## src/rtl/llpm_mem_pkg.sv

```systemverilog
// Shared request-format helpers and arbitration functions for BRAM port sharing.
package llpm_mem_pkg;

    localparam int unsigned MaxReq     = 16;
    localparam int unsigned ReqWrLsb   = 0;
    localparam int unsigned ReqDataLsb = 1;

    // Address field sits above the data field in {addr, data, wr}
    function automatic int unsigned req_addr_lsb(input int unsigned width);
        return width + 1;
    endfunction

    function automatic int unsigned req_width(input int unsigned width,
                                              input int unsigned addr_width);
        return width + addr_width + 1;
    endfunction

    function automatic logic [MaxReq-1:0] onehot(input logic [3:0] id);
        logic [MaxReq-1:0] v;
        v     = '0;
        v[id] = 1'b1;
        return v;
    endfunction

    // First set bit of valid searching circularly from ptr over n entries; 0 if none
    function automatic logic [3:0] rr_pick(input logic [MaxReq-1:0] valid,
                                           input logic [3:0]        ptr,
                                           input int unsigned       n);
        logic [3:0]  pick;
        logic        found;
        int unsigned idx;
        pick  = 4'd0;
        found = 1'b0;
        for (int unsigned k = 0; k < MaxReq; k++) begin
            if (k < n) begin
                idx = (32'(ptr) + k) % n;
                if (!found && valid[idx[3:0]]) begin
                    pick  = idx[3:0];
                    found = 1'b1;
                end
            end
        end
        return pick;
    endfunction

endpackage

```

## src/rtl/arb_tag_fifo.sv

```systemverilog
// In-order FIFO of requester ids awaiting a RAM response.
module arb_tag_fifo #(
    parameter int unsigned W     = 2,
    parameter int unsigned Depth = 4
) (
    input  logic                         clk,
    input  logic                         reset,
    input  logic                         push,
    input  logic                         pop,
    input  logic [W-1:0]                 din,
    output logic [W-1:0]                 dout,
    output logic [$clog2(Depth+1)-1:0]   count,
    output logic                         full,
    output logic                         empty
);

    localparam int unsigned CntW = $clog2(Depth + 1);
    localparam int unsigned PtrW = (Depth > 1) ? $clog2(Depth) : 1;

    logic [W-1:0]    mem [Depth];
    logic [PtrW-1:0] wr_ptr;
    logic [PtrW-1:0] rd_ptr;

    function automatic logic [PtrW-1:0] ptr_inc(input logic [PtrW-1:0] p);
        return (p == PtrW'(Depth - 1)) ? '0 : p + 1'b1;
    endfunction

    // Storage, pointers and occupancy; all cleared by reset
    always_ff @(posedge clk or posedge reset) begin
        if (reset) begin
            for (int i = 0; i < int'(Depth); i++) mem[i] <= '0;
            wr_ptr <= '0;
            rd_ptr <= '0;
            count  <= '0;
        end else begin
            if (push) begin
                mem[wr_ptr] <= din;
                wr_ptr      <= ptr_inc(wr_ptr);
            end
            if (pop) rd_ptr <= ptr_inc(rd_ptr);
            if (push && !pop)      count <= count + 1'b1;
            else if (pop && !push) count <= count - 1'b1;
        end
    end

    // Head and status flags
    always_comb begin
        dout  = mem[rd_ptr];
        full  = (count == CntW'(Depth));
        empty = (count == '0);
    end

endmodule

```

## src/rtl/bram_port_arbiter.sv

```systemverilog
// Round-robin sharing of one BRAM port among NumReq valid/bp requesters,
// with an in-order tag FIFO steering responses back to their issuers.
module bram_port_arbiter
    import llpm_mem_pkg::*;
#(
    parameter int unsigned Width          = 8,
    parameter int unsigned AddrWidth      = 8,
    parameter int unsigned NumReq         = 4,
    parameter int unsigned MaxOutstanding = 4
) (
    input  logic                                      clk,
    input  logic                                      reset,
    input  logic [NumReq*(Width+AddrWidth+1)-1:0]     cl_req,
    input  logic [NumReq-1:0]                         cl_req_valid,
    output logic [NumReq-1:0]                         cl_req_bp,
    output logic [NumReq*Width-1:0]                   cl_resp,
    output logic [NumReq-1:0]                         cl_resp_valid,
    input  logic [NumReq-1:0]                         cl_resp_bp,
    output logic [Width+AddrWidth:0]                  mem_req,
    output logic                                      mem_req_valid,
    input  logic                                      mem_req_bp,
    input  logic [Width-1:0]                          mem_resp,
    input  logic                                      mem_resp_valid,
    output logic                                      mem_resp_bp
);

    localparam int unsigned ReqW = req_width(Width, AddrWidth);
    localparam int unsigned IdW  = $clog2(NumReq);
    localparam int unsigned CntW = $clog2(MaxOutstanding + 1);

    logic [IdW-1:0]    rr_ptr;
    logic [IdW-1:0]    rr_next;
    logic [IdW-1:0]    grant;
    logic [IdW-1:0]    head;
    logic [IdW-1:0]    tgt;
    logic [CntW-1:0]   count;
    logic [MaxReq-1:0] valid_ext;
    logic              full;
    logic              empty;
    logic              blocked;
    logic              req_accept;
    logic              resp_accept;
    logic              bypass;
    logic              push;
    logic              pop;

    // Grant, request/response routing and FIFO control
    always_comb begin
        valid_ext     = MaxReq'(cl_req_valid);
        grant         = IdW'(rr_pick(valid_ext, 4'(rr_ptr), NumReq));
        rr_next       = (grant == IdW'(NumReq - 1)) ? '0 : grant + 1'b1;
        // full blocks new requests regardless of a same-cycle pop
        blocked       = full | reset;
        mem_req_valid = (|cl_req_valid) & ~blocked;
        mem_req       = cl_req[32'(grant)*ReqW +: ReqW];
        req_accept    = mem_req_valid & ~mem_req_bp;
        // With nothing outstanding the response can only belong to this cycle's grant
        tgt           = empty ? grant : head;
        mem_resp_bp   = cl_resp_bp[tgt];
        resp_accept   = mem_resp_valid & ~mem_resp_bp & ~reset;
        bypass        = empty & req_accept & resp_accept;
        push          = req_accept & ~bypass;
        pop           = resp_accept & ~empty;
        cl_resp       = {NumReq{mem_resp}};
        cl_req_bp     = '0;
        cl_resp_valid = '0;
        for (int unsigned i = 0; i < NumReq; i++) begin
            cl_req_bp[i]     = (32'(grant) != i) | mem_req_bp | blocked;
            cl_resp_valid[i] = mem_resp_valid & ~reset & (32'(tgt) == i);
        end
    end

    // Round-robin pointer advances past the requester just served
    always_ff @(posedge clk or posedge reset) begin
        if (reset)           rr_ptr <= '0;
        else if (req_accept) rr_ptr <= rr_next;
    end

    arb_tag_fifo #(
        .W     (IdW),
        .Depth (MaxOutstanding)
    ) u_tag_fifo (
        .clk   (clk),
        .reset (reset),
        .push  (push),
        .pop   (pop),
        .din   (grant),
        .dout  (head),
        .count (count),
        .full  (full),
        .empty (empty)
    );

    // A response with nothing outstanding and no request in flight is a RAM protocol error
    assert property (@(posedge clk) disable iff (reset)
                     (mem_resp_valid && empty) |-> req_accept);

endmodule

```

## config.mk

```make
export PLATFORM = ihp-sg13g2
export DESIGN_NAME = bram_port_arbiter
export DESIGN_NICKNAME = d
export VERILOG_FILES = /design/src/rtl/llpm_mem_pkg.sv /design/src/rtl/arb_tag_fifo.sv /design/src/rtl/bram_port_arbiter.sv
export SDC_FILE = /design/constraint.sdc
export NUM_CORES = 1
export LEC_CHECK = 0
export BUFFER_PORTS_ARGS = -buffer_cell sg13g2_buf_2
export CAP_MARGIN = 10
export CORE_MARGIN = 18
export CORE_UTILIZATION = 44
export DETAILED_ROUTE_END_ITERATION = 16
export MAX_ROUTING_LAYER = Metal4
export PLACE_DENSITY_LB_ADDON = 0.25
export REMOVE_ABC_BUFFERS = 1
export SYNTH_ARGS = -nofsm -noshare
export SYNTH_HDL_FRONTEND = slang
export SYNTH_SLANG_ARGS = --single-unit
```

## constraint.sdc

```tcl
create_clock -name clk -period 1.5 [get_ports clk]
set_input_delay 0.075 -clock clk [delete_from_list [all_inputs] [get_ports clk]]
set_output_delay 0.075 -clock clk [all_outputs]
set_load 0.005 [all_outputs]
```

# Word level (Yosys, flattened, before mapping)

Cells that the tools add are included.

Add/sub/neg operators: 8
Multiply operators: 1
$lt $le $gt $ge: 8
Equal/unequal tests: 10
Shifts and indexed selects: 1
Multiplexer cells: 29
Bitwise logic cells: 30
Reductions and logical operators: 16

Operators with widths:

| kind                                                                         | count |
|---|---|
| 68-bit by 8-bit variable part select with 17-bit output                      | 1 |
| 2-bit 2-to-1 mux                                                             | 11 |
| 2-bit by 5-bit less-than comparator with 1-bit output, second input constant | 4 |
| 1-bit AND                                                                    | 13 |
| 1-bit binary-select mux with 2-bit select                                    | 5 |
| 2-bit equality test, second input constant                                   | 5 |
| 1-bit bitwise OR                                                             | 9 |
| 2-bit by 1-bit adder with 2-bit output, second input constant                | 4 |
| 8-bit bitwise mux                                                            | 1 |
| 1-bit 2-to-1 mux                                                             | 8 |
| 2-bit by 5-bit multiplier with 7-bit output, second input constant           | 1 |
| 3-bit greater-or-equal comparator, second input constant                     | 2 |
| 1-bit logical AND                                                            | 6 |
| 3-bit 2-to-1 mux                                                             | 2 |
| 1-bit NOT                                                                    | 6 |
| 2-bit NOT with 3-bit output                                                  | 2 |
| 1-bit zero test                                                              | 5 |
| 2-bit adder, second input constant                                           | 2 |
| 2-bit binary-select mux with 2-bit select                                    | 1 |
| 2-bit demux with 2-bit select                                                | 1 |
| 2-bit != test, second input constant                                         | 2 |
| 2-bit nonzero test                                                           | 2 |
| 4-bit OR reduction                                                           | 1 |
| 3-bit by 1-bit adder with 3-bit output, second input constant                | 1 |
| 8 further kinds                                                              | 8 |

Register bits after elaboration: 17
Bits of input ports: 88
Output and inout port bits: 59
Word-level logic and storage cells: 111

# Longest topological paths before layout

Gate-level depths: netlist (run 1).

Depth in word-level cells: 25
Gate-level depth with buffers: 11
Gate-level depth less buffers: 7

# Cells and area by module

A second synthesis (run 1) with hierarchy kept.

Cells, all modules: 171
Area total of the unflattened synthesis: 2990.1 µm²

By module, submodules not included:

| module            | instances | cells an instance | area each (µm²) |
|---|---|---|---|
| bram_port_arbiter | 1         | 122               | 1761.8 |
| arb_tag_fifo      | 1         | 49                | 1228.3 |

# Worst setup path before layout (run 1)

No wires, ideal clock.

Path type: register to register
Start: reg u_tag_fifo.count[2]
End: reg u_tag_fifo.count[2]
Library setup time: 0.135 ns
Data arrival time: 1.248 ns
Data required time: 1.365 ns
Slack: 0.117 ns
Stages on the path, launching flop included: 11
Clock period less this slack: 1.383 ns
Cell sequence: dfrbpq_1 -> or3_1 -> buf_1 -> buf_4 -> nand2_1 -> o21ai_1 -> nor3_2 -> a22oi_1 -> buf_4 -> mux2_1 -> nor4_2

Longest elaborated chain between the ends: 13
Elaborated cells between the ends (all ways): 27
Those cells by class: 2 x add/sub; 1 x eq/ne; 5 x mux; 13 x bitwise; 6 x reduce/logical

Ends and longest elaborated chain:

| item                                      | line                    | text |
|---|---|---|
| from (decl)                               | arb_tag_fifo.sv:12      | `output logic [$clog2(Depth+1)-1:0] count,` |
| from (signal assigned)                    | arb_tag_fifo.sv:41      | `if (push && !pop) count <= count + 1'b1;` |
| from (signal assigned)                    | arb_tag_fifo.sv:42      | `else if (pop && !push) count <= count - 1'b1;` |
| 3-bit zero test                           | arb_tag_fifo.sv:50      | `empty = (count == '0);` |
| 2-bit 2-to-1 mux                          | bram_port_arbiter.sv:58 | `tgt = empty ? grant : head;` |
| 1-bit binary-select mux with 2-bit select | bram_port_arbiter.sv:59 | `mem_resp_bp = cl_resp_bp[tgt];` |
| 1-bit 2-to-1 mux (not written as such)    | bram_port_arbiter.sv:59 |  |
| 1-bit NOT                                 | bram_port_arbiter.sv:60 | `resp_accept = mem_resp_valid & ~mem_resp_bp & ~reset;` |
| 1-bit AND (2 in series)                   | bram_port_arbiter.sv:60 |  |
| 1-bit AND                                 | bram_port_arbiter.sv:61 | `bypass = empty & req_accept & resp_accept;` |
| 1-bit NOT                                 | bram_port_arbiter.sv:62 | `push = req_accept & ~bypass;` |
| 1-bit AND                                 | bram_port_arbiter.sv:62 |  |
| 1-bit zero test                           | arb_tag_fifo.sv:42      |  |
| 1-bit logical AND                         | arb_tag_fifo.sv:42      |  |
| 2-bit nonzero test (no source line)       | -                       |  |

Parallel ways exist; a longest one is shown, timed or not. The select of a mux whose other input is x is not followed.
A chain may end at the register's enable or synchronous reset.

# Worst setup path in the final report (run 1)

Start: reg rr_ptr[1]
End: reg u_tag_fifo.mem[0] (netlist name)

Longest elaborated chain between the ends: 21
Elaborated cells between the ends (all ways): 34
Those cells by class: 3 x add/sub; 19 x mux; 6 x bitwise; 6 x reduce/logical

Ends and longest elaborated chain:

| item                                                                                            | line                    | text |
|---|---|---|
| from (decl)                                                                                     | bram_port_arbiter.sv:31 | `logic [IdW-1:0] rr_ptr;` |
| from (signal assigned)                                                                          | bram_port_arbiter.sv:76 | `else if (req_accept) rr_ptr <= rr_next;` |
| parallel branches: the longest is 11 deep, another holds 2-bit by 1-bit adder with 2-bit output | -                       |  |
| 2-bit 2-to-1 mux (*)                                                                            | llpm_mem_pkg.sv:37      | `if (!found && valid[idx[3:0]]) begin` |
| 2-bit 2-to-1 mux                                                                                | bram_port_arbiter.sv:58 |  |
| 1-bit binary-select mux with 2-bit select                                                       | bram_port_arbiter.sv:59 |  |
| 1-bit 2-to-1 mux (not written as such)                                                          | bram_port_arbiter.sv:59 |  |
| 1-bit NOT                                                                                       | bram_port_arbiter.sv:60 |  |
| 1-bit AND (2 in series)                                                                         | bram_port_arbiter.sv:60 |  |
| 1-bit AND                                                                                       | bram_port_arbiter.sv:61 |  |
| 1-bit NOT                                                                                       | bram_port_arbiter.sv:62 |  |
| 1-bit AND                                                                                       | bram_port_arbiter.sv:62 |  |
| to (signal, indexed assignment)                                                                 | arb_tag_fifo.sv:37      | `mem[wr_ptr] <= din;` |
| to (decl)                                                                                       | arb_tag_fifo.sv:20      | `logic [W-1:0] mem [Depth];` |

Every way passes the cells marked *. The select of a mux whose other input is x is not followed.

==> metrics.md, run 1 <==
| Metric | Value |
|---|---|
| Internal reg-to-reg setup slack | 0.02 ns |
| Maximum buffer depth of the clock tree | 2 |
| Part of the power in combinational logic | 59.3% |
| Via count of the first global-routing pass | 1,938 |
| Unrepaired setup endpoints after global routing | true |
| Most instantiated cells after synthesis | 39 x buf_1, 19 x mux4_1, 17 x dfrbpq_1 |
| Wire length of the first global-routing pass | 12,700 µm |
| Detailed-route vias per instance | 5.78 |
| Number of vias in the routed layout | 1,768 |
| Endpoint required time on the critical path | 1.57 ns |
| Reg2reg start | rr_ptr[1] |
| First-pass DRT Iterations | 4 |
| Seq/Total Area, Yosys | 26.5% |
| Total length of routed wires | 8590 µm |
| Max frequency | 678 MHz |
| Number of CTS-inserted buffers | 5 |
| Origin of the worst min-delay path | mem_resp[0] |
| Layout overhead on the synthesized area | 35.0% |
| DP Cell Count | 286 |
| H-tree Lvls | 2 |
| Detail-routed net length per standard cell | 28.1 µm |
| Transition time at the pin with the least slew margin | 0.304 ns |
| Avg Synthesized Cell Area | 15.9 µm² |
| Cell type with the highest aggregate area in the netlist | dfrbpq_1 |
| Number of filler cells placed in the layout | 374 |
| Number of clock sinks | 17 |
| Switching pwr | 0.993 mW |
| Core region area | 6990 µm² |
| Area post-placement | 4010 µm² |
| Fraction of the cycle the final worst path needs | 98.3% |
| Cell with the most instances after synthesis | buf_1 |
| Hold buffers post-CTS | 0 |
| Slew Viols, Final | 0 |
| Number of unique standard cell types used by synthesis | 32 |
| Initial Util | 45.1% |
| WP data arrival | 1.54 ns |
| Largest net degree at the start of global routing | 9 |
| Site Rows | 22 |
| I/O pin total | 147 |
| Die area | 14,500 µm² |
| Flops & latches, synth | 17 |
| Power Density | 732 nW/µm² |
| Number of antenna violations at the first check in global routing | 0 |
| Lkg Pwr | 201 nW |
| Sequential power share | 33.0% |
| Cell area after synthesis | 3150 µm² |
| Worst min-delay path class | input pin to output port |
| Headroom to the max-slew limit | 87.9% |
| Total routing resource utilization after global routing | 11.1% |
| Count of yosys warnings during synthesis | 1 |
| Clock transition time at the flip-flop clock pins of the worst setup and hold paths | 0.04 ns |
| Type of the worst setup path | flip-flop to flip-flop |
| Flip-flop cell with the highest count after synthesis | dfrbpq_1 |
| Proportion of total power due to net switching | 31.9% |
| TAP cells | 0 |
| Setup Slack @ Placement | -0.0454 ns |
| Endpoints failing setup | 0 |
| Post-synth top area share | 26.5% |
| Gp weighted congestion | 0.807 |
| Diode insertion count for antenna repair | 0 |
| DRC violations left | 0 |
| Smallest setup slack after layout | 0.0248 ns |
| Number of DRC violations after detailed-routing iteration 0 | 74 |
| Die extent in x | 121 µm |
| Number of hold violations in the final report | 0 |
| Post-route clock skew | 0.00800 ns |
| Max-fanout violation count | 0 |
| Global route overflow | 0 |
| Largest fanout of any net on the critical path | 8 |
| Final Net Count | 393 |
| IR Drop Worst-Case VDD | 4.60 mV |
| HPWL after detailed placement | 7140 µm |
| Final standard cell area without fillers | 4250 µm² |
| Clk Latency, worst-skew pair | 0.19 ns |
| Final worst hold slack | 0.150 ns |
| Internal power | 2.12 mW |
| Total power after layout | 3.11 mW |
| Dominant cells by area after synthesis | dfrbpq_1 26%, mux4_1 23%, buf_1 9.0%, mux2_1 6.3%, and2_1 3.2% |
| Height of the die | 121 µm |
| Fraction of final layout cells with drive strength greater than 1 | 44.4% |
| Kind of capture point of the worst setup path | flip-flop |
| Number of buffers added on ports | 106 |
| Shortest clock period the worst path allows after layout | 1.48 ns |
| Utilization of the core after routing | 60.9% |
| Detail Route Antenna Nets | 0 |
| Cell count after synthesis | 198 |
| Post-Route Setup TNS | 0 ns |
| Cell chosen for the clock root | buf_4 |
| Clock tree from TritonCTS | done |
| CP startpoint | rr_ptr[1] |
| Critical path launch point type | flip-flop |
| Max-cap violation count | 0 |
| Run status | completed |
| Post-Layout Cell Count | 306 |
| Part of the power in the clock network | 7.7% |
-- final cells by class --
class                   count  area, µm²  share of cell area, %
repair buffers            144       1350                   31.7
clock buffers               5       72.6                   1.71
flip-flops and latches     17        842                   19.8
inverters                  11       63.5                   1.49
multi-input cells         126       1910                   44.9
clock inverters             3       16.3                  0.384
-- cell families (layout without fill, tap and decap cells) --
family | count (synthesis) | count (layout) | synth area share (%)
simple gates | 68 | 68 | 21.2
buf+inv | 55 | 163 | 13.3
compound gates | 23 | 23 | 7.38
xor+xnor | 5 | 5 | 2.31
mux | 30 | 30 | 29.3
flops | 17 | 17 | 26.5
-- routing by layer --
layer   up-vias  wire, µm  part of all wire (%)  global-route usage [%]
Metal5        -         0                     0                       -
Metal4        0       155                   1.8                       0
Metal3       32      4680                    54                    15.7
Metal2      813      3760                    44                    16.0
Metal1      923         -                     -                       -
-- final timing paths --
check,to,cells past startpoint
setup reg to reg,u_tag_fifo.mem[0],8
hold / removal,cl_resp[8],0
min in group asynchronous,rr_ptr[1],2
max in group asynchronous,u_tag_fifo.mem[1],4
hold reg to reg,u_tag_fifo.wr_ptr[1],1
setup / recovery,u_tag_fifo.mem[0],8
-- cells in the final DEF, fill, tap and decap left out, types with 2 or more instances in the layout --
cell type	instances
and2_1	10
and4_1	4
xnor2_1	3
mux2_1	11
nor3_1	8
inv_2	2
dfrbpq_1	12
buf_4	5
nor2b_1	5
nand3_1	4
nand2_1	9
xor2_1	2
mux4_1	19
nor3_2	3
nor4_1	3
nor2_1	6
a21oi_1	7
nand3b_1	2
buf_2	110
buf_8	4
inv_1	12
dfrbpq_2	5
buf_1	29
a221oi_1	2
a22oi_1	2
nand2b_1	5
o21ai_1	10
-- power by group through the flow --
| stage | clock network, mW | registers [mW] | logic [mW] |
|---|---|---|---|
| 6_report | 0.240 | 1.03 | 1.85 |
| 5_1_grt | 0.264 | 1.05 | 1.99 |
| 4_1_cts | 0.243 | 1.02 | 1.73 |
| 3_5_place_dp | 0 | 1.02 | 1.68 |
| 3_3_place_gp | 0 | 1.02 | 1.68 |
| 2_1_floorplan | 0 | 1.00 | 1.13 |
-- sequential cells by signal, indices dropped and copies added (netlist names) --
signal,count
u_tag_fifo.count,3
u_tag_fifo.mem,8
u_tag_fifo.rd_ptr,2
u_tag_fifo.wr_ptr,2
rr_ptr,2
-- timing repair --
item                                   4_1_cts  5_1_grt
pin swaps                                    5       10
setup buffers                                5        9
setup endpoints to repair                   34       33
endpoints found under the hold margin        0        0
gates cloned                                 0        0
gates resized for setup                      5       11
-- worst max-delay path: stages, from the launching register on --
cell      delay (ns)
dfrbpq_2        0.21
nor2b_1         0.05
nor3_1          0.16
or4_1           0.17
and4_1          0.18
a22oi_1         0.10
buf_8           0.11
o21ai_1         0.16
mux2_1          0.20
Power figures use the tool's default switching activity.
==> run 2: changes to the inputs <==
BUFFER_PORTS_ARGS = -buffer_cell sg13g2_buf_1   (was -buffer_cell sg13g2_buf_2)
==> run 2 against run 1 <==
Effect of this change:
- the flow now finishes with violations (negative setup slack)
- sequential power about the same
- utilization is 1.4 points lower
- global-route usage is 0.12 points lower
- largest power group unchanged
- maximum frequency fell by 3.4%
- largest cell class unchanged
- count of clock-buffer cells in the layout unchanged
- critical path type unchanged
- register-to-register slack worse by 0.05 ns
==> metrics.md, run 2 (synthesized netlist as in run 1, its figures left out) <==
| Metric | Value |
|---|---|
| Number of clock sinks | 17 |
| Number of DRC violations after detailed-routing iteration 0 | 85 |
| Worst min-delay path class | input pin to output port |
| Transition time at the pin with the least slew margin | 0.308 ns |
| First-pass DRT Iterations | 4 |
| Kind of capture point of the worst setup path | flip-flop |
| Timing endpoint of the critical path | u_tag_fifo.mem[2] |
| Power Density | 740 nW/µm² |
| Flip-flop count of the largest register, all copies and words added | 8 |
| Max-fanout violation count | 0 |
| CP startpoint | u_tag_fifo.count[0] |
| Origin of the worst min-delay path | mem_resp[0] |
| Die extent in x | 121 µm |
| Run status | finished, violations left |
| Setup Slack @ Placement | -0.0506 ns |
| Unrepaired setup endpoints after global routing | true |
| FF+latch area | 840 µm² |
| Total length of routed wires | 8480 µm |
| Area post-placement | 3840 µm² |
| Max frequency | 655 MHz |
| Internal reg-to-reg setup slack | -0.03 ns |
| Shortest clock period the worst path allows after layout | 1.53 ns |
| WP data arrival | 1.59 ns |
| Gp weighted congestion | 0.866 |
| Top library cells by usage in the layout, fill and taps aside | 132 x buf_1, 19 x mux4_1, 14 x inv_1, 14 x buf_2, 13 x dfrbpq_1 |
| Cell chosen for the clock root | buf_4 |
| Post-Route Setup TNS | -0.0525 ns |
| Number of filler cells placed in the layout | 388 |
| Via count of the first global-routing pass | 1,987 |
| IR Drop Worst-Case VDD | 4.50 mV |
| Site Rows | 22 |
| Largest fanout of any net on the critical path | 5 |
| Final Net Count | 401 |
| Clk Latency, worst-skew pair | 0.19 ns |
| Clock transition time at the flip-flop clock pins of the worst setup and hold paths | 0.04 ns |
| Largest registers | u_tag_fifo.mem x8, u_tag_fifo.count x3 |
| Lkg Pwr | 201 nW |
| Hold buffers post-CTS | 0 |
| Failing checks | negative setup slack |
| Type of the worst setup path | flip-flop to flip-flop |
| HPWL after detailed placement | 7180 µm |
| Detailed-route vias per instance | 5.75 |
| Diode insertion count for antenna repair | 0 |
| Max-cap violation count | 0 |
| Number of antenna violations at the first check in global routing | 0 |
| Slew Viols, Final | 0 |
| I/O pin total | 147 |
| Initial Util | 45.1% |
| Fraction of final layout cells with drive strength greater than 1 | 13.1% |
| Layout overhead on the synthesized area | 32.0% |
| Global route overflow | 0 |
| Largest net degree at the start of global routing | 9 |
| Post-route clock skew | 0.00573 ns |
| Register name with the most flops | u_tag_fifo.mem |
| Detail Route Antenna Nets | 0 |
| Endpoints failing setup | 4 |
| Number of CTS-inserted buffers | 5 |
| Clock tree from TritonCTS | done |
| Critical path launch point type | flip-flop |
| Number of vias in the routed layout | 1,807 |
| H-tree Lvls | 2 |
| Headroom to the max-slew limit | 87.7% |
| Final standard cell area without fillers | 4160 µm² |
| Number of buffers added on ports | 106 |
| Area of the multi-input gates | 1930 µm² |
| Reg2reg start | u_tag_fifo.count[0] |
| Most common cell after layout, fill and taps aside | buf_1 |
| TAP cells | 0 |
| Smallest setup slack after layout | -0.0277 ns |
| Number of hold violations in the final report | 0 |
| Maximum buffer depth of the clock tree | 2 |
| Wire length of the first global-routing pass | 12,700 µm |
| Reg2reg end | u_tag_fifo.mem[2] |
| Height of the die | 121 µm |
| Fraction of the cycle the final worst path needs | 102% |
| DRC violations left | 0 |
| Detail-routed net length per standard cell | 27.0 µm |
| Depth of the worst register-to-register path | 8 |
| Core region area | 6990 µm² |
| Endpoint required time on the critical path | 1.57 ns |
| Total routing resource utilization after global routing | 10.9% |
| Die area | 14,500 µm² |
## run 2: worst min path at each step
stage          depth (start not counted)  slack, ns         end
2_1_floorplan                          0       0.15  cl_resp[0]
3_3_place_gp                           0       0.15  cl_resp[9]
3_5_place_dp                           0       0.15  cl_resp[9]
4_1_cts                                0       0.15  cl_resp[9]
5_1_grt                                0       0.15  cl_resp[8]
6_report                               0       0.15  cl_resp[8]
## run 2: layer usage
| metal | vias to the layer above | routed length [µm] | GRT usage, % |
|---|---|---|---|
| Metal1 | 948 | - | - |
| Metal3 | 30 | 4520 | 15.1 |
| Metal4 | 0 | 136 | 0 |
| Metal5 | - | 0 | - |
| Metal2 | 829 | 3820 | 16.5 |
## run 2: final cells by class
type | count | share of cell area [%]
Clock inverter | 3 | 0.393
Timing Repair Buffer | 152 | 29.8
Sequential cell | 17 | 20.2
Inverter | 11 | 1.44
Clock buffer | 5 | 1.75
Multi-Input combinational cell | 126 | 46.4
## run 2: metrics by stage
stage / std cells / utilization, % / hold WS, ns / power (mW)
floorplan: 154 / - / 0.150 / 2.13
global placement: 292 / 55.0 / 0.150 / 2.62
detailed placement: 292 / 55.0 / 0.150 / 2.65
CTS: 305 / 56.9 / 0.150 / 2.94
global route: 314 / 59.5 / 0.150 / 3.28
finish: 314 / 59.5 / 0.150 / 3.08
## run 2: worst max-delay path: stages, from the launching register on
cell and delay (ns):
dfrbpq_2 0.21, or3_1 0.18, buf_1 0.09, or4_1 0.24, a21oi_2 0.10, a22oi_1 0.11, buf_2 0.12, o21ai_1 0.17
mux2_1 0.21
## run 2: power by group
| group | internal (mW) | switching [mW] |
|---|---|---|
| clock | 0.128 | 0.114 |
| sequential | 0.911 | 0.110 |
| combinational | 1.04 | 0.776 |
## run 2: what timing repair did
item	in CTS	in global routing
resized for setup	5	24
endpoints found under the setup margin	28	34
pin swaps	5	13
setup buffers	5	9
==> run 3: changes to the inputs <==
ABC_AREA = 1   (was default)
CORE_UTILIZATION = 43   (was 44)
==> run 3 against run 2 <==
Effect of this change:
- the run still ends with negative setup slack unresolved
- count of clock-buffer cells in the layout stayed put
- flip-flop and latch count unchanged
- die area is 0.43% higher
- global-route usage increased by 1.5 points
- worst setup slack worse by 0.22 ns
- synthesized cell count is 43% higher
- first-iteration DRC count grew 29%
- clock skew shrank 0.0030 ns
- non-clock buffer count rose by 13
- largest cell class unchanged
- synthesized area decreased by 1.7%
- hold slack is essentially flat
- utilization up 2.8 points
==> metrics.md, run 3 <==
| Metric | Value |
|---|---|
| Run status | finished, violations left |
| Failing checks | negative setup slack |
| Flip-flop cell with the highest count after synthesis | dfrbpq_1 |
| Initial Util | 44.1% |
| Number of antenna violations at the first check in global routing | 0 |
| Final Net Count | 505 |
| Hold buffers post-CTS | 0 |
| Number of clock sinks | 17 |
| Fraction of the cycle the final worst path needs | 117% |
| Critical path launch point type | flip-flop |
| Core region area | 7030 µm² |
| Type of the worst setup path | flip-flop to flip-flop |
| Most common cell after layout, fill and taps aside | buf_1 |
| Detailed-route vias per instance | 5.35 |
| Clk Latency, worst-skew pair | 0.18 ns |
| Gp weighted congestion | 0.789 |
| Cell count after synthesis | 283 |
| Die area | 14,600 µm² |
| Total routing resource utilization after global routing | 12.4% |
| Maximum buffer depth of the clock tree | 2 |
| Unrepaired setup endpoints after global routing | true |
| CP startpoint | rr_ptr[0] |
| Seq/Total Area, Yosys | 26.9% |
| First-pass DRT Iterations | 4 |
| Timing endpoint of the critical path | u_tag_fifo.mem[1] |
| Site Rows | 22 |
| Flops & latches, synth | 17 |
| Cell type with the highest aggregate area in the netlist | dfrbpq_1 |
| Detail Route Antenna Nets | 0 |
| Slew Viols, Final | 0 |
| Post-route clock skew | 0.00268 ns |
| Final worst hold slack | 0.150 ns |
| Via count of the first global-routing pass | 2,280 |
| Shortest clock period the worst path allows after layout | 1.75 ns |
| Largest registers | u_tag_fifo.mem x8, u_tag_fifo.count x3 |
| Top library cells by usage in the layout, fill and taps aside | 135 x buf_1, 68 x nand2_1, 22 x inv_1 |
| Avg Synthesized Cell Area | 10.9 µm² |
| Layout overhead on the synthesized area | 41.4% |
| TAP cells | 0 |
| Number of buffers added on ports | 106 |
| Cell area after synthesis | 3100 µm² |
| Reg2reg start | rr_ptr[0] |
| Origin of the worst min-delay path | mem_resp[3] |
| Depth of the worst register-to-register path | 14 |
| Fraction of final layout cells with drive strength greater than 1 | 19.4% |
| Number of CTS-inserted buffers | 5 |
| Cell with the most instances after synthesis | nand2_1 |
| Cell chosen for the clock root | buf_4 |
| Max-cap violation count | 0 |
| I/O pin total | 147 |
| HPWL after detailed placement | 7970 µm |
| Clock tree from TritonCTS | done |
| Largest fanout of any net on the critical path | 5 |
| Final standard cell area without fillers | 4380 µm² |
| Global route overflow | 0 |
| WP data arrival | 1.80 ns |
| DRC violations left | 0 |
| Endpoints failing setup | 40 |
| Detail-routed net length per standard cell | 22.8 µm |
| Post-Layout Cell Count | 418 |
| Flip-flop count of the largest register, all copies and words added | 8 |
| Number of hold violations in the final report | 0 |
| DP Cell Count | 397 |
| Worst min-delay path class | input pin to output port |
| Transition time at the pin with the least slew margin | 0.221 ns |
| Number of vias in the routed layout | 2,238 |
| Largest net degree at the start of global routing | 9 |
| Endpoint required time on the critical path | 1.55 ns |
| Post-synth top area share | 26.9% |
| H-tree Lvls | 2 |
| Reg2reg end | u_tag_fifo.mem[1] |
| Dominant cells by area after synthesis | dfrbpq_1 27%, nand2_1 19%, buf_1 8.7%, a22oi_1 7.0%, nand3_1 5.0% |
| Smallest setup slack after layout | -0.250 ns |
| Height of the die | 121 µm |
| Internal reg-to-reg setup slack | -0.25 ns |
| Area post-placement | 3950 µm² |
| Diode insertion count for antenna repair | 0 |
| Total length of routed wires | 9530 µm |
| Most instantiated cells after synthesis | 79 x nand2_1, 37 x buf_1, 21 x inv_1 |
| Register name with the most flops | u_tag_fifo.mem |
| Max frequency | 572 MHz |
| Clock transition time at the flip-flop clock pins of the worst setup and hold paths | 0.04 ns |
| Max-fanout violation count | 0 |
| Kind of capture point of the worst setup path | flip-flop |
| Number of DRC violations after detailed-routing iteration 0 | 110 |
| Count of yosys warnings during synthesis | 1 |
| Number of unique standard cell types used by synthesis | 24 |
| Headroom to the max-slew limit | 91.2% |
| Wire length of the first global-routing pass | 14,400 µm |
| Die extent in x | 121 µm |
-- run 3: what timing repair did --
action | 4_1_cts | 5_1_grt
pin swaps | 12 | 21
resized for setup | 25 | 34
setup buffers | 5 | 8
endpoints found under the setup margin | 42 | 42
-- run 3: worst min-delay path by stage --
stage | end | slack, ns | cells past startpoint
2_1_floorplan | cl_resp[0] | 0.15 | 0
3_3_place_gp | cl_resp[27] | 0.15 | 0
3_5_place_dp | cl_resp[27] | 0.15 | 0
4_1_cts | cl_resp[27] | 0.15 | 0
5_1_grt | cl_resp[10] | 0.15 | 0
6_report | cl_resp[27] | 0.15 | 0
-- run 3: kinds of logic after synthesis --
family / count (synthesis) / share of synthesized area, %
compound gates: 38 / 12.5
xor+xnor: 6 / 2.81
buf+inv: 60 / 13.7
flops: 17 / 26.9
mux: 2 / 1.17
simple gates: 160 / 42.9
-- run 3: critical path: stages (launching register included) --
cell and delay, ns:
dfrbpq_2 0.22, buf_2 0.10, xor2_1 0.12, nor2_2 0.06, nor2_2 0.09, nand4_1 0.18, nand2_2 0.11, nand2_2 0.06
nand2_2 0.04, nand3_1 0.11, nand2_2 0.07, nor3_2 0.05, a21oi_2 0.17, nand2b_2 0.13, o21ai_1 0.12
-- run 3: area by class of cell --
class	count	area, µm²
clock inverters	3	16.3
inverters	22	140
clock buffers	5	72.6
multi-input cells	206	1950
repair buffers	165	1370
fillers	405	2650
flip-flops and latches	17	835
-- run 3: metrics by stage --
step / util (%) / setup WS (ns) / setup TNS, ns
2_1_floorplan: - / -0.171 / -2.46
3_3_place_gp: 56.2 / -0.160 / -3.11
3_5_place_dp: 56.2 / -0.220 / -4.60
4_1_cts: 59.3 / -0.159 / -4.50
5_1_grt: 62.3 / -0.395 / -12.82
6_report: 62.3 / -0.250 / -7.29
-- run 3: per-layer routing --
layer | wire length [µm] | global-route usage (%) | up-vias
Metal3 | 4260 | 14.5 | 42
Metal2 | 4960 | 22.2 | 1005
Metal4 | 312 | 0 | 0
Metal1 | - | - | 1191
Metal5 | 0 | - | -
Power of run 3 is left out: the tool's default activity adds up to more than one toggle a clock period on the data nets, which glitch-free logic cannot reach.
